$ cat src/rtl/iob_uart_txfifo.sv
// Transmit FIFO sitting in front of uart_core: buffers TXDATA writes and
// hands them to the core one byte at a time whenever it reports tx_ready.
module iob_uart_txfifo #(
    parameter int DATA_W    = 8,
    parameter int ADDR_W    = 4,
    parameter int GUARD_CYC = 2
) (
    input  logic              clk_i,
    input  logic              arst_i,
    input  logic              cke_i,
    input  logic              soft_rst_i,
    input  logic              wr_en_i,
    input  logic [DATA_W-1:0] wr_data_i,
    input  logic              tx_en_i,
    input  logic              tx_ready_i,
    output logic [DATA_W-1:0] tx_data_o,
    output logic              data_write_en_o,
    output logic              full_o,
    output logic              empty_o,
    output logic [ADDR_W:0]   level_o,
    output logic              overflow_o,
    output logic [1:0]        state_o
);

    localparam int              DEPTH      = 1 << ADDR_W;
    localparam logic [ADDR_W:0] LVL_FULL   = (ADDR_W + 1)'(DEPTH);
    localparam logic [3:0]      GUARD_INIT = 4'(GUARD_CYC);

    typedef enum logic [1:0] {
        ST_IDLE  = 2'd0,
        ST_ISSUE = 2'd1,
        ST_HOLD  = 2'd2
    } state_t;

    logic [DATA_W-1:0] mem_q [DEPTH];
    logic [ADDR_W-1:0] wptr_q, wptr_d;
    logic [ADDR_W-1:0] rptr_q, rptr_d;
    logic [ADDR_W:0]   level_q, level_d;
    logic [3:0]        guard_q;
    state_t            state_q;
    logic [DATA_W-1:0] tx_data_q;
    logic              dwe_q;
    logic              overflow_q;

    logic full, empty, pop, push, drop;

    assign full  = (level_q == LVL_FULL);
    assign empty = (level_q == '0);
    assign pop   = (state_q == ST_IDLE) & tx_en_i & tx_ready_i & ~empty;
    // A full FIFO still accepts a write when the same cycle frees a slot.
    assign push  = wr_en_i & (~full | pop);
    assign drop  = wr_en_i & full & ~pop;

    always_comb begin
        wptr_d  = wptr_q;
        rptr_d  = rptr_q;
        level_d = level_q;
        if (push) wptr_d = wptr_q + 1'b1;
        if (pop)  rptr_d = rptr_q + 1'b1;
        if (push && !pop)      level_d = level_q + 1'b1;
        else if (pop && !push) level_d = level_q - 1'b1;
    end

    always_ff @(posedge clk_i) begin
        if (cke_i && !soft_rst_i && push) mem_q[wptr_q] <= wr_data_i;
    end

    always_ff @(posedge clk_i or negedge arst_i) begin
        if (!arst_i) begin
            wptr_q     <= '0;
            rptr_q     <= '0;
            level_q    <= '0;
            guard_q    <= '0;
            state_q    <= ST_IDLE;
            tx_data_q  <= '0;
            dwe_q      <= 1'b0;
            overflow_q <= 1'b0;
        end else if (cke_i) begin
            if (soft_rst_i) begin
                wptr_q     <= '0;
                rptr_q     <= '0;
                level_q    <= '0;
                guard_q    <= '0;
                state_q    <= ST_IDLE;
                dwe_q      <= 1'b0;
                overflow_q <= 1'b0;
            end else begin
                wptr_q  <= wptr_d;
                rptr_q  <= rptr_d;
                level_q <= level_d;
                if (drop) overflow_q <= 1'b1;
                case (state_q)
                    ST_IDLE: begin
                        dwe_q <= pop;
                        if (pop) begin
                            tx_data_q <= mem_q[rptr_q];
                            state_q   <= ST_ISSUE;
                        end
                    end
                    ST_ISSUE: begin
                        dwe_q   <= 1'b0;
                        guard_q <= GUARD_INIT;
                        state_q <= ST_HOLD;
                    end
                    ST_HOLD: begin
                        // The core needs a few cycles to drop tx_ready after a write.
                        dwe_q   <= 1'b0;
                        guard_q <= guard_q - 1'b1;
                        if (guard_q <= 4'd1) state_q <= ST_IDLE;
                    end
                    default: begin
                        dwe_q   <= 1'b0;
                        state_q <= ST_IDLE;
                    end
                endcase
            end
        end
    end

    assign tx_data_o       = tx_data_q;
    assign data_write_en_o = dwe_q;
    assign full_o          = full;
    assign empty_o         = empty;
    assign level_o         = level_q;
    assign overflow_o      = overflow_q;
    assign state_o         = state_q;

endmodule

$ cat config.mk
export PLATFORM = asap7
export DESIGN_NAME = iob_uart_txfifo
export DESIGN_NICKNAME = d
export VERILOG_FILES = /design/src/rtl/iob_uart_txfifo.sv
export SDC_FILE = /design/constraint.sdc
export NUM_CORES = 1
export LEC_CHECK = 0
export BUFFER_PORTS_ARGS = -buffer_cell BUFx3_ASAP7_75t_R
export CORE_MARGIN = 0.75
export CORE_UTILIZATION = 55
export CORNER = WC
export CTS_CLUSTER_DIAMETER = 20
export CTS_CLUSTER_SIZE = 14
export DETAILED_ROUTE_END_ITERATION = 8
export PLACE_DENSITY = 0.8
export SLEW_MARGIN = 20
export SYNTH_ARGS = -nofsm -noshare
export SYNTH_HDL_FRONTEND = slang
export SYNTH_SLANG_ARGS = --single-unit
$ cat constraint.sdc
# times in ps, capacitances in fF
create_clock -name clk_i -period 550 [get_ports clk_i]
set_input_delay 55 -clock clk_i [delete_from_list [all_inputs] [get_ports clk_i]]
set_output_delay 55 -clock clk_i [all_outputs]
set_load 2 [all_outputs]
==> impl_metrics.json, run 1 <==
{
  "leakage_nw": 1560,
  "grt_pass1_wl_microns": 3600,
  "fin_crit_sh": 0.967,
  "min_path_type": "in2async",
  "dr.pass1.iters": 4,
  "clk_pin_slew_ps": 25,
  "drt_wl_total_microns": 2280,
  "cts_made_buffers": 17,
  "start_util": 0.558,
  "cpMostUsedCell": "BUFx2",
  "stdcell_count": 1077,
  "synthArstFlopShare": 0.185,
  "cts_setup_buffers": 0,
  "vias": 8189,
  "outcome": "completed",
  "arrival_ps": 635,
  "end_kind": "flop",
  "clk_latency_ps": 128,
  "clkSinkCount": 157,
  "die_y_microns": 16.0,
  "synth_comb_area_leader": "simple AND/OR/NAND/NOR gates",
  "synth.distinct_cells": 38,
  "tritoncts": "built",
  "yosys-top-cells-area": "DFFHQNx1, NAND2x1, DFFASRHQNx1",
  "syn-instance-count": 905,
  "final_area_sq_um": 127,
  "clock_path_buffers": 2,
  "drc_errors": 0,
  "rsz0062_at_grt": "no",
  "pin_count": 34,
  "fp.coreArea_sq_um": 207,
  "grt_max_degree": 53,
  "die_area_sq_um": 256,
  "crit_fanout": 15,
  "crit_family": "simple AND/OR/NAND/NOR gates",
  "portBuffers": 33,
  "synthSimpleGateAreaFrac": 0.243,
  "nets": 975,
  "diodes": 0,
  "cts_max_level": 4,
  "drt_iter0_markers": 259,
  "finClkSkew_ps": 9.91,
  "dp_hpwl_microns": 1490,
  "dp_cells": 1030,
  "yosysWarnings": 1,
  "overflow": 0,
  "tightest_slew_ps": 231,
  "seq_area_frac_synth": 0.418,
  "route.m4.wl_microns": 273,
  "post_cts_resized": 0,
  "root_buffer": "BUFx4",
  "relSlewSlack": 0.279,
  "reg2reg_depth": 7,
  "synth_top_area_share": 0.323,
  "syn_area_sq_um": 116,
  "synth_flop_cell": "DFFHQNx1",
  "maxSlewViolCount": 0,
  "grt_pass1_vias": 7249,
  "hold_buffers": 14,
  "ys_ff_latch": 157,
  "cp_cell_sequence": "BUFx2 > NAND2x1 > OR5x2 > AND5x1 > BUFx2 > AND3x1 > AO21x1",
  "fin_crit_ps": 532,
  "post-synth-top-area-cell": "DFFHQNx1",
  "cap_violations": 0,
  "rows": 53,
  "drive_above_1_share": 0.283,
  "fmax_ghz": 1.88,
  "start_kind": "flop",
  "synth_xor_area_frac": 0.00416,
  "die_x_microns": 16.0,
  "post_drt_via_cell_ratio": 7.60,
  "wl_per_cell_microns": 2.12,
  "crit_slowest_cell": "AND5x1",
  "setup_viol_count_final": 0,
  "yosys-top-cells-count": "NAND2x1, DFFHQNx1, INVx1",
  "gp_congestion": 0.579,
  "hold_violations": 0,
  "ant_nets": 0,
  "wl_m3_microns": 1130,
  "final_util": 0.612,
  "grt_usage": 0.108,
  "synth.most_common_cell": "NAND2x1",
  "worstPathRequired_ps": 653,
  "area_growth_pct": 9.57,
  "synth_fa_ha_area_frac": 0.00353,
  "critical_path_buf_inv_count": 2,
  "wl_m2_microns": 842,
  "power_density_mw_per_mm2": 6600,
  "synth_compound_area_frac": 0.235,
  "vdd_drop_max_mv": 3.18,
  "cpPeakStageDelay_ps": 113,
  "crit_type": "reg2reg",
  "placed_area_sq_um": 119,
  "cp.depth": 7,
  "avgSynthCellArea_sq_um": 0.128
}
## final timing paths
| kind | startpoint | to | slack, ps |
|---|---|---|---|
| setup / recovery | level_o[2] | mem_q[11][6] | 18 |
| hold / removal | arst_i | guard_q[2] | 7 |
| setup reg to reg | level_o[2] | mem_q[11][6] | 18 |
| hold reg to reg | mem_q[11][5] | mem_q[11][5] | 97 |
| max in group asynchronous | arst_i | tx_data_o[2] | 487 |
| min in group clk_i | wr_data_i[3] | mem_q[4][3] | 11 |
## area by class of cell
type                       instances  area (sq um)
multi-input combinational        570          56.3
inverter                          99          4.37
clock buffer                      21          4.75
fill                            1074          80.4
sequential                       157          48.3
clock inverter                    11          1.71
tap                              106          3.09
tie                               29          1.27
timing repair buffer              84          6.87
## through the flow
step	TNS (ps)	total power, mW	setup WS [ps]	hold WS (ps)
floorplan	-24.2	0.529	-24.2	26.8
detailed placement	0	0.575	23.9	80.7
finish	0	0.836	18.2	6.71
global route	0	0.858	3.66	7.24
global placement	0	0.573	32.1	80.3
CTS	0	0.836	22.9	0.372
## state kept, by name, summed over array words and instances (netlist names)
name,flops
mem_q,128
tx_data_o,8
level_o,5
guard_q,4
rptr_q,4
wptr_q,4
state_o,2
data_write_en_o,1
overflow_o,1
## kinds of logic after synthesis
family	after synthesis
other cells	1
flops	157
xor+xnor	3
buf+inv	177
compound gates	256
fa+ha+maj	2
simple gates	309
## worst register-to-register path: stages, from the launching register on
cell and delay, ps:
DFFASRHQNx1 94, BUFx2 52, NAND2x1 30, OR5x2 51, AND5x1 114, BUFx2 87
AND3x1 53, AO21x1 26
## layer usage
metal	vias up	global-route usage	part of all wire
M7	-	0	0
M6	0	0	0.0013
M5	4	0.0194	0.016
M4	46	0.0279	0.12
M3	536	0.216	0.49
M2	4461	0.261	0.37
M1	3142	-	-
## cells in the final DEF (no fill, tap or decap), drive strengths merged
master and n:
NAND2 141, DFFHQN 128, INV 107, BUF 105, AO21 96, AND3 78, OA211 66, OA21 59
OR3 38, DFFASRHQN 29, TIEHI 29, NOR2 14, AOI21 11, OR4 9, AO32 8, AND2 8
AND4 8, OA31 7, OAI21 5, OR2 4, CKINVDC 3, AND5 3, NOR3 3, OR5 3
XOR2 2, FA 2, AO222 1, OA22 1, OAI22 1, XNOR2 1, AO31 1
## where the power goes
group          leakage, nW  switching (mW)  internal (mW)
combinational          997           0.124          0.127
clock                  118           0.112          0.154
sequential             444          0.0168          0.301
total                 1560           0.252          0.583
No activity file was read; power rests on OpenSTA's default activity.
==> run 2, diff against run 1 <==
--- a/config.mk
+++ b/config.mk
@@ -13,6 +13,7 @@
 export CTS_CLUSTER_SIZE = 14
 export DETAILED_ROUTE_END_ITERATION = 8
 export PLACE_DENSITY = 0.8
+export REMOVE_ABC_BUFFERS = 1
 export SLEW_MARGIN = 20
 export SYNTH_ARGS = -nofsm -noshare
 export SYNTH_HDL_FRONTEND = slang
==> constraint.sdc (replaced) <==
# times in ps, capacitances in fF
create_clock -name clk_i -period 550 [get_ports clk_i]
set_input_delay 55 -clock clk_i [delete_from_list [all_inputs] [get_ports clk_i]]
set_output_delay 55 -clock clk_i [all_outputs]
set_load 5 [all_outputs]
==> run 2 against run 1 <==
Effect of this change: combinational power grew 6%; flip-flop and latch count stayed put; wire length is 1.7% higher; register-to-register slack lost 5 ps; count of clock-buffer cells in the layout decreased by 3; global-route usage up 0.26 points; power up 0.48%.
==> impl_metrics.json, run 2 (synthesis results as in run 1) <==
{
  "grt_max_degree": 60,
  "wl_m2_microns": 880,
  "portBuffers": 33,
  "dp_hpwl_microns": 1530,
  "setup_viol_count_final": 0,
  "rr_startpoint": "level_o[3]",
  "nets": 972,
  "overflow": 0,
  "vias": 8214,
  "final_common_cell": "NAND2x1",
  "fin_crit_ps": 537,
  "drc_errors": 0,
  "area_growth_pct": 9.64,
  "vdd_drop_max_mv": 3.71,
  "route.m4.wl_microns": 255,
  "final_cell_mix": "NAND2x1, DFFHQNx1, INVx1, AO21x1, AND3x1",
  "arrival_ps": 636,
  "multi_input_area_sq_um": 56.1,
  "cts_max_level": 4,
  "end_kind": "flop",
  "start_kind": "flop",
  "die_area_sq_um": 256,
  "crit_family": "simple AND/OR/NAND/NOR gates",
  "top_register": "mem_q",
  "root_buffer": "BUFx4",
  "seq_area_sq_um": 48.3,
  "ant_nets": 0,
  "cp_cell_sequence": "AND4x2 > AND2x2 > NOR3x1 > INVx1 > FAx1 > FAx1 > XNOR2x2 > NOR2x1 > AO21x1 > AO32x1",
  "die_y_microns": 16.0,
  "crit_slowest_cell": "DFFASRHQNx1",
  "setup_tns_ps": 0,
  "rsz0062_at_grt": "no",
  "gp_congestion": 0.571,
  "drt_wl_total_microns": 2320,
  "clk_latency_ps": 129,
  "start_util": 0.558,
  "critical_path_buf_inv_count": 1,
  "min_path_type": "in2async",
  "drive_above_1_share": 0.279,
  "n_fill_cell": 1011,
  "pin_count": 34,
  "fp.coreArea_sq_um": 207,
  "crit_fanout": 5,
  "topRoutingLayerUsed": "M5",
  "fmax_ghz": 1.86,
  "tightest_slew_ps": 245,
  "cap_violations": 0,
  "post_cts_resized": 0,
  "rrSetupSlack_ps": 13,
  "crit_type": "reg2reg",
  "worstPathRequired_ps": 650,
  "hold_buffers": 15,
  "wl_m3_microns": 1160,
  "power_density_mw_per_mm2": 6630,
  "largest_register_ffs": 128,
  "post_drt_via_cell_ratio": 7.65,
  "wl_per_cell_microns": 2.16,
  "dr.pass1.iters": 4,
  "tritoncts": "built",
  "maxSlewViolCount": 0,
  "cts_made_buffers": 17,
  "cpMostUsedCell": "FAx1",
  "drt_iter0_markers": 282,
  "rows": 53,
  "cts_setup_buffers": 0,
  "clock_path_buffers": 2,
  "outcome": "completed",
  "die_x_microns": 16.0,
  "clkSinkCount": 157,
  "leakage_nw": 1540,
  "grt_pass1_wl_microns": 3670,
  "fin_crit_sh": 0.976,
  "diodes": 0,
  "grt_pass1_vias": 7187,
  "cpPeakStageDelay_ps": 89,
  "hold_violations": 0,
  "finClkSkew_ps": 10.7,
  "hold-worst-slack_ps": 9.56,
  "grt_usage": 0.110,
  "clk_pin_slew_ps": 27,
  "relSlewSlack": 0.235,
  "cp-startpoint": "level_o[3]"
}
-- run 2: layer usage --
layer | GRT usage | up-vias
M7 | 0 | -
M6 | 0 | 0
M5 | 0.0155 | 0
M4 | 0.0281 | 34
M3 | 0.223 | 539
M2 | 0.270 | 4504
M1 | - | 3137
-- run 2: tightest hold or removal path, delay by kind of cell --
family	cells	cell delay, ps
buffers and inverters	3	133
-- run 2: path summary, 6_finish.rpt --
path | end | cells past startpoint
worst max-delay path | level_o[3] | 10
worst min-delay path | guard_q[1] | 3
worst max register to register | level_o[3] | 10
worst min register to register | mem_q[5][5] | 2
max in group asynchronous | rptr_q[1] | 3
min in group clk_i | mem_q[14][2] | 3
-- run 2: where the power goes --
group | total, mW | switching [mW] | internal (mW)
combinational | 0.268 | 0.141 | 0.127
clock | 0.254 | 0.123 | 0.130
sequential | 0.318 | 0.0169 | 0.301
total | 0.840 | 0.281 | 0.558
-- run 2: area by class of cell --
type                    instances  area share
clock buffers                  18      0.0300
clock inverters                14      0.0254
inverters                      99      0.0344
multi-input cells             570       0.443
flip-flops and latches        157       0.381
well taps                     106      0.0244
tie cells                      29      0.0100
repair buffers                 81      0.0519
-- run 2: metrics by stage --
step           std cells  utilization  cell area (sq um)  power, mW  setup WS [ps]
2_1_floorplan        855            -                110      0.540           -483
3_3_place_gp        1027        0.573                119      0.588           34.5
3_5_place_dp        1027        0.573                119      0.590           25.5
5_1_grt             1074        0.612                127      0.861           1.95
6_report            1074        0.612                127      0.840           13.1
4_1_cts             1074        0.612                127      0.840           18.7
==> run 3, diff against run 2 <==
--- a/config.mk
+++ b/config.mk
@@ -12,7 +12,7 @@
 export CTS_CLUSTER_DIAMETER = 20
 export CTS_CLUSTER_SIZE = 14
 export DETAILED_ROUTE_END_ITERATION = 8
-export PLACE_DENSITY = 0.8
+export PLACE_DENSITY = 0.77
 export REMOVE_ABC_BUFFERS = 1
 export SLEW_MARGIN = 20
 export SYNTH_ARGS = -nofsm -noshare
==> constraint.sdc (replaced) <==
# times in ps, capacitances in fF
create_clock -name clk_i -period 650 [get_ports clk_i]
set_input_delay 65 -clock clk_i [delete_from_list [all_inputs] [get_ports clk_i]]
set_output_delay 65 -clock clk_i [all_outputs]
set_load 5 [all_outputs]
==> run 3 against run 2 <==
Effect of this change: register-to-register slack improved by 43 ps; combinational power decreased by 19%; clock power decreased by 11%; non-clock buffer count decreased by 16; power decreased by 15%; global-route usage decreased by 0.075 points; critical path type unchanged; highest routed layer unchanged; setup slack improved by 43 ps; critical path depth unchanged; via count decreased by 1.2%; hold slack improved by 0.62 ps; final area decreased by 1.6%.
==> impl_metrics.json, run 3 (synthesis results as in run 1) <==
{
  "area_growth_pct": 7.83,
  "fp.coreArea_sq_um": 207,
  "post_drt_via_cell_ratio": 7.67,
  "finClkSkew_ps": 9.79,
  "clock_path_buffers": 2,
  "diodes": 0,
  "fmax_ghz": 1.68,
  "clk_latency_ps": 126,
  "leakage_nw": 1540,
  "fin_crit_sh": 0.913,
  "min_from": "wr_en_i",
  "maxSlewViolCount": 0,
  "worstPathRequired_ps": 763,
  "top_register": "mem_q",
  "vias": 8116,
  "ant_nets": 0,
  "grt_pass1_wl_microns": 3640,
  "wl_per_cell_microns": 2.18,
  "overflow": 0,
  "relSlewSlack": 0.231,
  "drt_wl_total_microns": 2310,
  "rsz0062_at_grt": "no",
  "cts_max_level": 4,
  "cp-startpoint": "state_o[1]",
  "fin_crit_ps": 594,
  "grt_pass1_vias": 7069,
  "arrival_ps": 707,
  "grt_usage": 0.110,
  "dp_slack_ps": 67.8,
  "tritoncts": "built",
  "tightest_slew_ps": 246,
  "portBuffers": 33,
  "dr.pass1.iters": 4,
  "nets": 956,
  "outcome": "completed",
  "die_y_microns": 16.0,
  "end_kind": "flop",
  "cap_violations": 0,
  "final_util": 0.602,
  "clkSinkCount": 157,
  "drt_iter0_markers": 256,
  "grt_max_degree": 65,
  "vdd_drop_max_mv": 2.32,
  "gp_congestion": 0.565,
  "largest_register_ffs": 128,
  "cts_made_buffers": 17,
  "start_kind": "flop",
  "rr_startpoint": "state_o[1]",
  "power_density_mw_per_mm2": 5740,
  "n_fill_cell": 1082,
  "drive_above_1_share": 0.267,
  "cts_setup_buffers": 0,
  "final_cell_mix": "NAND2x1, DFFHQNx1, INVx1, AO21x1, AND3x1",
  "die_x_microns": 16.0,
  "pin_count": 34,
  "dp_hpwl_microns": 1490,
  "setup_viol_count_final": 0,
  "crit_fanout": 9,
  "crit_type": "reg2reg",
  "final_common_cell": "NAND2x1",
  "rows": 53,
  "fin_ws_ps": 56.3,
  "root_buffer": "BUFx4",
  "start_util": 0.558,
  "clk_pin_slew_ps": 24,
  "hold_violations": 0,
  "setup_tns_ps": 0,
  "drc_errors": 0,
  "min_path_type": "in2reg",
  "die_area_sq_um": 256
}
run 3: cell type report:
class                           instances  area [sq um]  share of cell area
Clock buffer                           27          5.48              0.0440
Clock inverter                          5         0.437             0.00351
Inverter                               99          4.36              0.0350
Multi-Input combinational cell        570          56.1               0.450
Sequential cell                       157          48.3               0.388
Tap cell                              106          3.09              0.0248
Tie cell                               29          1.27              0.0102
Timing Repair Buffer                   65          5.60              0.0449
run 3: per-layer routing:
layer	part of all wire	wire (microns)	track usage	vias to the layer above
M7	0	0	0	-
M6	0	0	0	0
M5	0.015	34	0.0221	0
M4	0.10	242	0.0231	40
M3	0.49	1140	0.220	526
M2	0.39	893	0.267	4445
M1	-	-	-	3105
run 3: timing repair:
item,in CTS,in global routing
endpoints found under the setup margin,0,0
hold buffers,12,2
resized for setup,0,0
endpoints found under the hold margin,64,8
run 3: per-stage QoR:
stage	cells	total power, mW	hold WS [ps]	area [sq um]
2_1_floorplan	855	0.457	36.8	110
3_3_place_gp	1008	0.493	88.9	117
3_5_place_dp	1008	0.494	90.9	117
4_1_cts	1052	0.716	0.637	124
5_1_grt	1058	0.734	6.13	125
6_report	1058	0.715	10.2	125
run 3: worst paths after layout:
path	to	slack, ps	cells past startpoint
worst max-delay path	level_o[3]	56	10
worst min-delay path	wptr_q[0]	10	3
worst max register to register	level_o[3]	56	10
worst min register to register	mem_q[15][1]	97	2
max in group asynchronous	guard_q[0]	573	3
min in group asynchronous	level_o[3]	17	3
run 3: where the power goes:
| group | internal, mW | total [mW] | switching [mW] |
|---|---|---|---|
| Clock | 0.140 | 0.226 | 0.0857 |
| Combinational | 0.103 | 0.216 | 0.112 |
| Sequential | 0.255 | 0.274 | 0.0185 |
run 3: critical path, cell delays in order (launching register included):
cell and delay, ps:
DFFASRHQNx1 134, NAND2x1 73, NOR3x1 47, NOR3x1 44
INVx1 29, FAx1 55, FAx1 46, XNOR2x2 56
NOR2x1 16, AO21x1 33, AO32x1 47
